File: config.mk
export PLATFORM = asap7
export DESIGN_NAME = seg7_scan_driver
export DESIGN_NICKNAME = d
export VERILOG_FILES = /design/src/rtl/seg7_pkg.sv /design/src/rtl/seg7_hex_decode.sv /design/src/rtl/seg7_scan_driver.sv
export SDC_FILE = /design/constraint.sdc
export NUM_CORES = 1
export LEC_CHECK = 0
export ABC_AREA = 1
export BUFFER_PORTS_ARGS = -buffer_cell BUFx2_ASAP7_75t_R
export CAP_MARGIN = 5
export CORE_ASPECT_RATIO = 1.4
export CORE_MARGIN = 1.2
export CORE_UTILIZATION = 55
export CORNER = WC
export DETAILED_ROUTE_END_ITERATION = 6
export GPL_TIMING_DRIVEN = 1
export PLACE_DENSITY_LB_ADDON = 0.08
export SKIP_CTS_REPAIR_TIMING = 1
export SYNTH_ARGS = -nofsm -noshare
export SYNTH_HDL_FRONTEND = slang
export SYNTH_SLANG_ARGS = --single-unit
File: constraint.sdc
# times in ps, capacitances in fF
create_clock -name clock -period 600 [get_ports clock]
set_input_delay 30 -clock clock [delete_from_list [all_inputs] [get_ports clock]]
set_output_delay 30 -clock clock [all_outputs]
set_load 2 [all_outputs]
File: src/rtl/seg7_pkg.sv
// Shared definitions for the seven-segment scan driver: segment bit order,
// blank pattern and the active-low hex glyph table.
package seg7_pkg;

  // Segment bus is {g,f,e,d,c,b,a}, so segment a is bit 0.
  typedef enum logic [2:0] {
    SEG_A = 3'd0,
    SEG_B = 3'd1,
    SEG_C = 3'd2,
    SEG_D = 3'd3,
    SEG_E = 3'd4,
    SEG_F = 3'd5,
    SEG_G = 3'd6
  } seg_bit_e;

  typedef logic [6:0] seg_t;

  localparam seg_t SEG_OFF = 7'h7F;

  localparam seg_t HEX_PATTERN [16] = '{
    7'h40, 7'h79, 7'h24, 7'h30,
    7'h19, 7'h12, 7'h02, 7'h78,
    7'h00, 7'h10, 7'h08, 7'h03,
    7'h46, 7'h21, 7'h06, 7'h0E
  };

endpackage

File: src/rtl/seg7_hex_decode.sv
// Combinational hex digit to active-low seven-segment pattern lookup.
module seg7_hex_decode
  import seg7_pkg::*;
(
  input  logic [3:0] value,
  output seg_t       seg
);

  assign seg = HEX_PATTERN[value];

endmodule

File: src/rtl/seg7_scan_driver.sv
// Time-multiplexed seven-segment driver with double-buffered loading, blanking,
// decimal points and anode dead time. Optional: LEADING_ZERO_BLANK_EN.
module seg7_scan_driver
  import seg7_pkg::*;
#(
  parameter int NUM_DIGITS = 4,
  parameter int PRESCALE   = 16
) (
  input  logic                      clock,
  input  logic                      reset,
  input  logic [4*NUM_DIGITS-1:0]   digits,
  input  logic [NUM_DIGITS-1:0]     dp,
  input  logic [NUM_DIGITS-1:0]     blank,
  input  logic                      load,
  output logic [6:0]                seg,
  output logic                      seg_dp,
  output logic [NUM_DIGITS-1:0]     an,
  output logic                      frame
);

  localparam int CNT_W = (PRESCALE > 1) ? $clog2(PRESCALE) : 1;
  localparam int IDX_W = (NUM_DIGITS > 1) ? $clog2(NUM_DIGITS) : 1;
  localparam logic [CNT_W-1:0] CNT_MAX = CNT_W'(PRESCALE - 1);
  localparam logic [IDX_W-1:0] IDX_MAX = IDX_W'(NUM_DIGITS - 1);

  logic [CNT_W-1:0]          cnt;
  logic [IDX_W-1:0]          idx;
  logic [4*NUM_DIGITS-1:0]   pend_digits;
  logic [NUM_DIGITS-1:0]     pend_dp;
  logic [NUM_DIGITS-1:0]     pend_blank;
  logic                      pend_valid;
  logic [4*NUM_DIGITS-1:0]   act_digits;
  logic [NUM_DIGITS-1:0]     act_dp;
  logic [NUM_DIGITS-1:0]     act_blank;
  logic [NUM_DIGITS-1:0]     auto_blank;

  logic                      slot_end;
  logic                      wrap;
  logic                      commit;
  logic [4*NUM_DIGITS-1:0]   upd_digits;
  logic [NUM_DIGITS-1:0]     upd_dp;
  logic [NUM_DIGITS-1:0]     upd_blank;

  logic [3:0]                cur_digit;
  seg_t                      cur_pattern;
  logic [6:0]                seg_next;
  logic                      seg_dp_next;
  logic [NUM_DIGITS-1:0]     an_next;

  assign slot_end = (cnt == CNT_MAX);
  assign wrap     = slot_end && (idx == IDX_MAX);
  assign commit   = wrap && (load || pend_valid);

  // A load on the wrap cycle itself bypasses the pending buffer.
  assign upd_digits = load ? digits : pend_digits;
  assign upd_dp     = load ? dp     : pend_dp;
  assign upd_blank  = load ? blank  : pend_blank;

  always_ff @(posedge clock) begin
    if (reset) begin
      cnt         <= '0;
      idx         <= '0;
      pend_digits <= '0;
      pend_dp     <= '0;
      pend_blank  <= '0;
      pend_valid  <= 1'b0;
      act_digits  <= '0;
      act_dp      <= '0;
      act_blank   <= '0;
    end else begin
      cnt <= slot_end ? '0 : cnt + 1'b1;
      if (slot_end) begin
        idx <= (idx == IDX_MAX) ? '0 : idx + 1'b1;
      end
      if (wrap) begin
        pend_valid <= 1'b0;
        if (commit) begin
          act_digits <= upd_digits;
          act_dp     <= upd_dp;
          act_blank  <= upd_blank;
        end
      end else if (load) begin
        pend_digits <= digits;
        pend_dp     <= dp;
        pend_blank  <= blank;
        pend_valid  <= 1'b1;
      end
    end
  end

`ifdef LEADING_ZERO_BLANK_EN
  logic [NUM_DIGITS-1:0] lz_next;
  logic                  seen_nonzero;

  // Digits above the most significant nonzero digit are suppressed; digit 0 never is.
  always_comb begin
    lz_next      = '0;
    seen_nonzero = 1'b0;
    for (int i = NUM_DIGITS - 1; i >= 1; i--) begin
      if (upd_digits[4*i +: 4] != 4'h0) begin
        seen_nonzero = 1'b1;
      end
      lz_next[i] = ~seen_nonzero;
    end
  end

  always_ff @(posedge clock) begin
    if (reset) begin
      auto_blank <= '0;
    end else if (commit) begin
      auto_blank <= lz_next;
    end
  end
`else
  assign auto_blank = '0;
`endif

  assign cur_digit = act_digits[4*int'(idx) +: 4];

  seg7_hex_decode u_decode (
    .value (cur_digit),
    .seg   (cur_pattern)
  );

  always_comb begin
    seg_next    = cur_pattern;
    seg_dp_next = ~act_dp[idx];
    an_next     = '1;
    if (act_blank[idx] || auto_blank[idx]) begin
      seg_next = SEG_OFF;
    end
    if (act_blank[idx]) begin
      seg_dp_next = 1'b1;
    end
    // The first cycle of every slot keeps all anodes off to avoid ghosting.
    if (cnt != '0) begin
      an_next[idx] = 1'b0;
    end
  end

  always_ff @(posedge clock) begin
    if (reset) begin
      seg    <= SEG_OFF;
      seg_dp <= 1'b1;
      an     <= '1;
      frame  <= 1'b0;
    end else begin
      seg    <= seg_next;
      seg_dp <= seg_dp_next;
      an     <= an_next;
      frame  <= wrap;
    end
  end

endmodule

==> summary.txt, run 1 <==
Status
  • Status: completed

STA
  • Slew headroom: 0.336
  • Clock skew: 5.39 ps
  • Top achievable clock speed: 2.24 GHz
  • RSZ-0062 raised after global routing: no
  • Final slew viol count: 0
  • Worst setup margin: 154 ps
  • Period utilization: 0.744
  • Finish-stage setup viols: 0
  • Slew @ Worst Pin: 212 ps
  • Setup TNS: 0 ps
  • Minimum clock period: 446 ps
  • Final hold vios: 0

CTS
  • Num CTS Buffers: 9
  • Worst-skew pair later-pin latency: 90 ps
  • Total clock sinks: 68
  • # H-tree levels: 3
  • CTS root buffer: BUFx4
  • CTS tree: done
  • Worst-path clk slew: 32 ps
  • Clk buf depth: 2

Placed design
  • Placement Setup Slack: 157 ps
  • Placer Congestion: 0.533
  • Placed inst area: 54.5 um^2
  • DP Cell Count: 508
  • PortBufs: 39
  • Post-DP HPWL: 618 um

Synthesis
  • Yosys top cell by area: DFFHQNx1
  • Top FF cell, synth: DFFHQNx1
  • Yosys warns: 1
  • Register bit total from synthesis: 68
  • Synth cell types: 27
  • Post-synth ARST share: 0
  • Synth top area cells: DFFHQNx1 (39%), NOR2x1 (11%), OA21x2 (6.2%)
  • Synth Instances: 404
  • Cell with the most instances after synthesis: DFFHQNx1
  • Cell Area, Synth: 51.3 um^2
  • Post-Syn Area per Cell: 0.127 um^2
  • Syn_nets: 431
  • Share of the synthesized area in the top cell type: 0.386
  • Post-synth top cells: DFFHQNx1 (68), NOR2x1 (63), INVx1 (54)
  • Seq/Total Area, Yosys: 0.386

Floorplanning
  • Die area: 146 um^2
  • Core area: 89.7 um^2
  • Io pins: 40
  • DIE HEIGHT: 13.8 um
  • Die width: 10.6 um
  • Initial Util: 0.573
  • Std-Cell Rows: 41

Power
  • Worst vdd ir: 1.24 mV
  • Switch Pwr: 46.0 uW
  • Clk pwr share: 0.337
  • Seq pwr share: 0.564
  • Leak pwr: 0.714 uW
  • Comb pwr share: 0.098
  • Switching share of power: 0.235
  • Power Total: 196 uW
  • Power Internal: 149 uW
  • Cell Pwr Density: 3410 nW/um^2

Detailed routing
  • Iteration-0 DRC count of the detailed router: 40
  • Final ANT Viol Nets: 0
  • WL per Instance: 1.54 um
  • Router iterations before antenna repair: 5
  • Residual DRC: 0
  • Via count: 3300
  • Final WL: 833 um
  • DR vias/cell: 6.09

Cells and area
  • Ant diodes: 0
  • Share of layout cells above drive strength 1: 0.322
  • Fin nets: 482
  • Final non-filler cell total: 542
  • Area grow syn2layout: 11.6%
  • Final instance area: 57.3 um^2
  • Fillers: 503

Worst setup path
  • Reg2Reg Depth: 7
  • Crit path capture type: flip-flop
  • CP delay by family, top: buffers and inverters
  • Buf/Inv on CP: 2
  • Crit path cell chain: BUFx2 -> NAND2x1 -> OA22x2 -> NAND2x1 -> INVx2 -> OA21x2 -> NAND2x2
  • Crit path top cell by count: NAND2x1
  • Required time worst endpoint: 669 ps
  • Critical path data arrival time: 516 ps
  • Reg-to-reg startpoint: idx[0]
  • WS Path Type: reg2reg
  • RR Endpoint: seg[2]
  • Slowest CP cell: BUFx2
  • Startpoint Class: flip-flop
  • R2r setup slk: 154 ps
  • Crit Path Max Fanout: 19
  • CP peak stage delay: 92 ps

Min path
  • Worst hold stages: 3
  • Hold Path End: pend_digits[15]
  • Hold Path Origin: digits[15]
  • Hold Crit Class: in2reg

Job
  • Max Cap Viol: 0

Global route
  • All-layer global routing usage: 0.0738
  • Largest net degree at the start of global routing: 49
  • GRT Residual Overflow: 0
  • Vias in the first global route: 3169
  • First-pass GRT wire length: 1.41 mm
## cells by family (layout without fill, tap and decap cells)
logic type      Yosys count  after routing  synth area share
flops                    68             68             0.386
buf+inv                  82            138             0.102
simple gates            148            148             0.284
compound gates          106            106             0.228
## worst register-to-register path, stage delays in order, from the launching register on
cell and delay (ps):
DFFHQNx1 88, BUFx2 92, NAND2x1 50, OA22x2 52, NAND2x1 42, INVx2 44, OA21x2 42, NAND2x2 15
## routing by layer
layer  global-route usage  routed length, um  vias up
M1                      -                  -     1411
M3                  0.150                423      107
M7                      0                  0        -
M2                  0.154                330     1751
M4                 0.0277                 47       31
M5                 0.0287                 31        0
M6                      0                  0        0
## how the worst max path moves through the flow
| stage | start | endpoint | slack (ps) | depth (start not counted) |
|---|---|---|---|---|
| final | idx[0] | seg[2] | 154 | 7 |
| after global routing | idx[0] | seg[5] | 135 | 8 |
| after CTS | idx[0] | seg[2] | 156 | 7 |
| after detailed placement | idx[0] | seg[2] | 157 | 7 |
| after global placement | idx[0] | seg[2] | 160 | 7 |
| after floorplan | cnt[0] | act_digits[0] | 220 | 8 |
## power by group through the flow
stage          sequential [uW]  clock [uW]  combinational, uW
4_1_cts                    110        66.9               17.8
6_report                   110        66.0               19.2
2_1_floorplan              114           0               13.7
3_5_place_dp               114           0               17.7
5_1_grt                    110        70.7               20.4
3_3_place_gp               114           0               17.5
## metrics by stage
step,hold slack (ps),utilization
detailed placement,77.7,0.608
finish,4.26,0.639
global route,0.0666,0.639
CTS,-24.3,0.625
global placement,75.8,0.608
floorplan,27.7,-
## flip-flops by register name, indices dropped and copies added (netlist names)
register,cells
pend_digits,16
cnt,4
pend_dp,4
seg,7
act_dp,4
act_digits,16
frame,1
pend_valid,1
pend_blank,4
act_blank,4
an,4
idx,2
seg_dp,1
## cell type report
cell class,instances,area [um^2],area share
repair buffers,63,4.61,0.0804
clock buffers,15,1.44,0.0252
well taps,82,2.39,0.0417
multi-input cells,254,26.3,0.459
inverters,59,2.68,0.0468
clock inverters,1,0.0729,0.00127
flip-flops and latches,68,19.8,0.346
## cells in the final DEF (no fill, tap or decap), drive strengths merged
| cell type | n |
|---|---|
| OR3 | 8 |
| AND2 | 7 |
| AO21 | 27 |
| INV | 60 |
| OA22 | 1 |
| DFFHQN | 68 |
| NAND3 | 3 |
| AO22 | 24 |
| BUF | 78 |
| AOI21 | 9 |
| NOR3 | 4 |
| OAI22 | 3 |
| NOR2 | 73 |
| NAND2 | 26 |
| OAI21 | 11 |
| AND3 | 27 |
| OA21 | 31 |
Note: power is estimated with default switching activity, not from simulation.
==> run 2, diff against run 1 <==
Settings changed: ABC_AREA 1 to 0.
Clock period 600 ps to 420 ps, I/O delays scaled along.
==> summary.txt, run 2 <==
Synthesis
  • Synth cell types: 28 (+3.7%)
  • Synth top area cells: DFFHQNx1 (38%), OA211x2 (11%), NAND2x1 (8.8%)
  • Post-synth ARST share: 0 (unchanged)
  • Register bit total from synthesis: 68 (unchanged)
  • Cell with the most instances after synthesis: DFFHQNx1
  • Synth Instances: 406 (+0.50%)
  • Share of the synthesized area in the top cell type: 0.377 (-0.00963)
  • Cell Area, Synth: 52.6 um^2 (+2.6%)
  • Top FF cell, synth: DFFHQNx1
  • Yosys warns: 1 (unchanged)
  • Seq/Total Area, Yosys: 0.377 (-0.00963)
  • Post-Syn Area per Cell: 0.130 um^2 (+2.1%)
  • Yosys top cell by area: DFFHQNx1
  • Post-synth top cells: DFFHQNx1 (68), NAND2x1 (53), BUFx2 (52)
  • Syn_nets: 433 (+0.46%)

STA
  • Period utilization: 0.958 (+0.214)
  • Top achievable clock speed: 2.48 GHz (+11%)
  • Slew @ Worst Pin: 132 ps (-80.5 ps)
  • RSZ-0062 raised after global routing: no
  • Hold WS: 8.98 ps (+4.72 ps)
  • Final hold vios: 0 (unchanged)
  • Clock skew: 6.39 ps (+1.00 ps)
  • Final slew viol count: 0 (unchanged)
  • Worst setup margin: 17.6 ps (-136 ps)
  • Finish-stage setup viols: 0 (unchanged)
  • Slew headroom: 0.588 (+0.252)
  • Minimum clock period: 402 ps (-43.9 ps)

CTS
  • CTS root buffer: BUFx4
  • # H-tree levels: 3 (unchanged)
  • Num CTS Buffers: 9 (unchanged)
  • Worst-path clk slew: 32 ps (about the same)
  • CTS tree: done
  • Worst-skew pair later-pin latency: 90 ps (about the same)
  • Clk buf depth: 2 (unchanged)
  • Total clock sinks: 68 (unchanged)

Worst setup path
  • Reg-to-reg startpoint: idx[0]
  • Critical path data arrival time: 487 ps (-28 ps)
  • R2r setup slk: 18 ps (-136 ps)
  • Startpoint Class: flip-flop
  • Slowest CP cell: DFFHQNx1
  • RR Endpoint: seg[3]
  • Crit path capture type: flip-flop
  • Crit Path Max Fanout: 9 (-10)
  • Buf/Inv on CP: 1 (-1)
  • CP delay by family, top: compound AO/OA/AOI/OAI gates
  • CP peak stage delay: 97 ps (+5 ps)
  • WS Path Type: reg2reg
  • Crit path cell chain: INVx1 -> AO211x2 -> AND2x2 -> XNOR2x2 -> AO221x1
  • Required time worst endpoint: 505 ps (-165 ps)
  • Reg2Reg Depth: 5 (-2)

Detailed routing
  • Router iterations before antenna repair: 4 (-1)
  • DR vias/cell: 6.50 (+6.7%)
  • Iteration-0 DRC count of the detailed router: 67 (+68%)
  • Final WL: 809 um (-2.9%)
  • Via count: 3164 (-4.1%)
  • Residual DRC: 0 (unchanged)
  • WL per Instance: 1.66 um (+8.1%)
  • Final ANT Viol Nets: 0 (unchanged)

Cells and area
  • Fillers: 514 (+2.2%)
  • Share of layout cells above drive strength 1: 0.412 (+0.0902)
  • Multi-input gate area: 25.9 um^2 (-1.7%)
  • Area grow syn2layout: 4.85%
  • Largest regs: act_digits: 16 flops, pend_digits: 16 flops, seg: 7 flops
  • Ant diodes: 0 (unchanged)
  • FF+latch area: 19.8 um^2 (unchanged)
  • Commonest non-fill, non-tap cells in the layout: DFFHQNx1 (68), NAND2x1 (53), BUFx2 (53), OA211x2 (51), AO21x1 (32)
  • Commonest non-fill, non-tap cell in the layout: DFFHQNx1
  • Final Core Density: 0.593 (-0.0461)
  • Fin nets: 426 (-12%)

Floorplanning
  • DIE HEIGHT: 14.0 um (+1.0%)
  • Io pins: 40 (unchanged)
  • Std-Cell Rows: 42 (+2.4%)
  • Core area: 93.1 um^2 (+3.8%)
  • Initial Util: 0.566 (-0.00689)
  • Die area: 149 um^2 (+2.0%)
  • Die width: 10.7 um (+0.97%)

Power
  • Worst vdd ir: 1.98 mV (+60%)
  • Cell Pwr Density: 5060 nW/um^2 (+48%)
  • Leak pwr: 0.703 uW (-1.6%)

Placed design
  • Post-DP HPWL: 584 um (-5.6%)
  • Placer Congestion: 0.564 (+5.8%)
  • Placement Setup Slack: 21.2 ps (-135 ps)
  • PortBufs: 39 (unchanged)

Global route
  • Vias in the first global route: 3139 (-0.95%)
  • First-pass GRT wire length: 1.36 mm (-3.3%)
  • Largest net degree at the start of global routing: 39 (-20%)
  • All-layer global routing usage: 0.0703 (-0.00353)
  • GRT Residual Overflow: 0 (unchanged)

Job
  • Max Cap Viol: 0 (unchanged)

Min path
  • Hold Path End: act_dp[3]
  • Hold Path Origin: dp[3]
  • Worst hold stages: 3 (unchanged)
  • Hold Crit Class: in2reg

Status
  • Status: completed
## run 2: cell count changes after synthesis, moves of 13 or more
| cell | previous run | this run |
|---|---|---|
| OA211x2 | 0 | 51 |
| NAND2x1 | 20 | 53 |
| AND2x2 | 4 | 21 |
| OA21x2 | 31 | 3 |
| INVx1 | 54 | 21 |
| BUFx3 | 1 | 21 |
| AND3x1 | 27 | 3 |
| AO22x1 | 15 | 2 |
| NOR2x1 | 63 | 25 |
| BUFx2 | 14 | 52 |
## run 2: layer usage
| layer | routed length, um | up-vias | GRT usage |
|---|---|---|---|
| M7 | 0 | - | 0 |
| M6 | 0 | 0 | 0 |
| M5 | 28 | 0 | 0.0259 |
| M4 | 54 | 28 | 0.0300 |
| M3 | 416 | 113 | 0.145 |
| M2 | 309 | 1688 | 0.142 |
| M1 | - | 1335 | - |
## run 2: worst max-delay path by stage
stage | startpoint | endpoint | cells past startpoint
after global placement | idx[0] | seg[0] | 5
final | idx[0] | seg[3] | 5
after detailed placement | idx[0] | seg[0] | 5
after CTS | idx[0] | seg[0] | 5
after global routing | idx[0] | seg[0] | 5
after floorplan | cnt[0] | act_digits[0] | 7
## run 2: worst register-to-register path, stage delays in order, from the launching register on
cell,delay (ps)
DFFHQNx1,97
INVx1,76
AO211x2,80
AND2x2,47
XNOR2x2,55
AO221x1,42
## run 2: layout make-up
| cell class | count | share of cell area |
|---|---|---|
| Clock buffer | 14 | 0.0264 |
| Clock inverter | 1 | 0.00132 |
| Inverter | 21 | 0.0169 |
| Multi-Input combinational cell | 241 | 0.468 |
| Sequential cell | 68 | 0.359 |
| Tap cell | 84 | 0.0444 |
| Timing Repair Buffer | 58 | 0.0835 |
## run 2: stage by stage
stage          area, um^2  cells  power (uW)  setup TNS, ps
2_1_floorplan        52.8    406         184           -719
3_3_place_gp         53.5    470         187              0
3_5_place_dp         53.5    470         188              0
4_1_cts              55.1    485         280              0
5_1_grt              55.2    487         287              0
6_report             55.2    487         279              0
## run 2: kinds of logic (layout without fill, tap and decap cells)
| kind of cell | Yosys count | in the layout | synth area share |
|---|---|---|---|
| compound gates | 120 | 120 | 0.282 |
| flops | 68 | 68 | 0.377 |
| buf+inv | 97 | 94 | 0.133 |
| fa+ha+maj | 1 | 1 | 0.00249 |
| xor+xnor | 3 | 3 | 0.00914 |
| simple gates | 117 | 117 | 0.197 |
## run 2: where the power goes
part           switching (uW)  internal, uW  leakage [uW]
Combinational            10.9          12.8         0.492
Clock                    49.5          47.4        0.0249
Sequential               3.05           155         0.186
Total                    63.4           215         0.703
==> run 3, diff against run 2 <==
Clock period 420 ps to 470 ps, I/O delays scaled along.
==> summary.txt, run 3 (same netlist as run 2, synthesis figures left out) <==
Cells and area
  • FF+latch area: 19.8 um^2 (unchanged)
  • Fillers: 498 (-3.1%)
  • Ant diodes: 0 (unchanged)
  • Commonest non-fill, non-tap cells in the layout: DFFHQNx1 (68), NAND2x1 (53), OA211x2 (51), BUFx2 (50), AO21x1 (32)
  • Share of layout cells above drive strength 1: 0.406 (-0.00590)
  • Area grow syn2layout: 4.27%
  • Commonest non-fill, non-tap cell in the layout: DFFHQNx1
  • Final instance area: 54.9 um^2 (-0.55%)
  • Largest regs: act_digits: 16 flops, pend_digits: 16 flops, seg: 7 flops
  • Fin nets: 423 (-0.70%)
  • Multi-input gate area: 25.9 um^2 (unchanged)

Min path
  • Hold Crit Class: in2reg

Detailed routing
  • Iteration-0 DRC count of the detailed router: 97 (+45%)
  • DR vias/cell: 6.50 (about the same)
  • M4 wire len: 41 um (-24%)
  • M3 wire len: 382 um (-8.2%)
  • Via count: 3140 (-0.76%)
  • Router iterations before antenna repair: 3 (-1)
  • Final WL: 783 um (-3.2%)
  • Wire length on M2: 323 um (+4.5%)
  • Residual DRC: 0 (unchanged)
  • Final ANT Viol Nets: 0 (unchanged)
  • WL per Instance: 1.62 um (-2.4%)

STA
  • Slew @ Worst Pin: 186 ps (+54.1 ps)
  • Clock skew: 5.98 ps (-0.409 ps)
  • Slew headroom: 0.418 (-0.169)
  • Finish-stage setup viols: 0 (unchanged)
  • RSZ-0062 raised after global routing: no
  • Final slew viol count: 0 (unchanged)
  • Setup TNS: 0 ps (unchanged)
  • Period utilization: 0.932 (-0.0259)
  • Worst setup margin: 31.9 ps (+14.3 ps)
  • Top achievable clock speed: 2.28 GHz (-8.2%)
  • Minimum clock period: 438 ps (+35.7 ps)
  • Final hold vios: 0 (unchanged)

Power
  • Switch Pwr: 55.6 uW (-12%)
  • Comb pwr share: 0.085 (-0.002)
  • Worst vdd ir: 1.61 mV (-19%)
  • Clk pwr share: 0.351 (+0.004)
  • Leak pwr: 0.695 uW (-1.2%)
  • Cell Pwr Density: 4570 nW/um^2 (-9.7%)
  • Switching share of power: 0.222 (-0.00546)
  • Seq pwr share: 0.564 (-0.002)
  • Power Internal: 194 uW (-9.6%)

CTS
  • CTS tree: done
  • Num CTS Buffers: 9 (unchanged)
  • CTS root buffer: BUFx4
  • Worst-skew pair later-pin latency: 90 ps (about the same)
  • Worst-path clk slew: 33 ps (about the same)
  • # H-tree levels: 3 (unchanged)
  • Clk buf depth: 2 (unchanged)
  • Total clock sinks: 68 (unchanged)

Placed design
  • Placer Congestion: 0.556 (-1.3%)
  • PortBufs: 39 (unchanged)
  • Placement Setup Slack: 35.1 ps (+13.9 ps)
  • Post-DP HPWL: 570 um (-2.3%)
  • Placed inst area: 53.2 um^2 (-0.60%)

Floorplanning
  • Core area: 93.1 um^2 (unchanged)
  • Die area: 149 um^2 (unchanged)
  • Io pins: 40 (unchanged)
  • Std-Cell Rows: 42 (unchanged)
  • DIE HEIGHT: 14.0 um (unchanged)
  • Die width: 10.7 um (unchanged)
  • Initial Util: 0.566 (unchanged)

Status
  • Status: completed

Global route
  • GRT Residual Overflow: 0 (unchanged)
  • All-layer global routing usage: 0.0682 (-0.00210)
  • Vias in the first global route: 3036 (-3.3%)
  • Largest net degree at the start of global routing: 49 (+26%)
  • First-pass GRT wire length: 1.33 mm (-2.6%)

Worst setup path
  • WS Path Type: reg2reg
  • Critical path data arrival time: 525 ps (+38 ps)
  • Crit Path Max Fanout: 21 (+12)
  • Startpoint Class: flip-flop
  • Crit path capture type: flip-flop
  • Required time worst endpoint: 556 ps (+52 ps)

Job
  • Max Cap Viol: 0 (unchanged)
[run 3: cell count changes in the layout (fill, tap and decap cells not counted)]
cell,previous run,this run
BUFx10,1,2
BUFx2,53,50
BUFx3,3,4
BUFx4f,1,0
BUFx5,1,0
BUFx6f,4,3
[run 3: worst paths after layout]
path	startpoint	end	slack (ps)	cells past startpoint
setup / recovery	idx[1]	seg[3]	32	6
hold reg to reg	cnt[3]	cnt[3]	105	2
hold / removal	digits[1]	act_digits[1]	11	3
setup reg to reg	idx[1]	seg[3]	32	6
[run 3: per-stage QoR]
step	utilization	power (uW)	std cells	hold slack (ps)
2_1_floorplan	-	165	406	33.7
3_3_place_gp	0.572	167	467	66.7
3_5_place_dp	0.572	167	467	65.0
4_1_cts	0.588	252	481	-33.4
5_1_grt	0.590	258	483	5.20
6_report	0.590	251	483	11.2
[run 3: per-layer routing]
layer,GRT usage,vias to the layer above,part of all wire
M3,0.132,100,0.49
M2,0.146,1682,0.41
M6,0,0,0
M5,0.0341,0,0.046
M7,0,-,0
M4,0.0223,30,0.052
M1,-,1328,-
[run 3: area by class of cell]
| class | instances | share of cell area |
|---|---|---|
| multi-input cells | 241 | 0.471 |
| clock inverters | 1 | 0.00133 |
| well taps | 84 | 0.0446 |
| inverters | 21 | 0.0170 |
| repair buffers | 55 | 0.0781 |
| flip-flops and latches | 68 | 0.361 |
| clock buffers | 13 | 0.0268 |
[run 3: critical path: stages (launching register included)]
cell and delay, ps:
DFFHQNx1 118, INVx1 26, BUFx3 65, AO211x2 80, AND2x2 46, XNOR2x2 55
AO221x1 42
[run 3: power groups by stage]
stage	combinational [uW]	clock [uW]	sequential, uW
3_3_place_gp	21.1	0	146
3_5_place_dp	21.2	0	146
6_report	21.3	88.1	141
4_1_cts	21.3	89.5	141
5_1_grt	22.6	94.2	141
2_1_floorplan	18.2	0	146
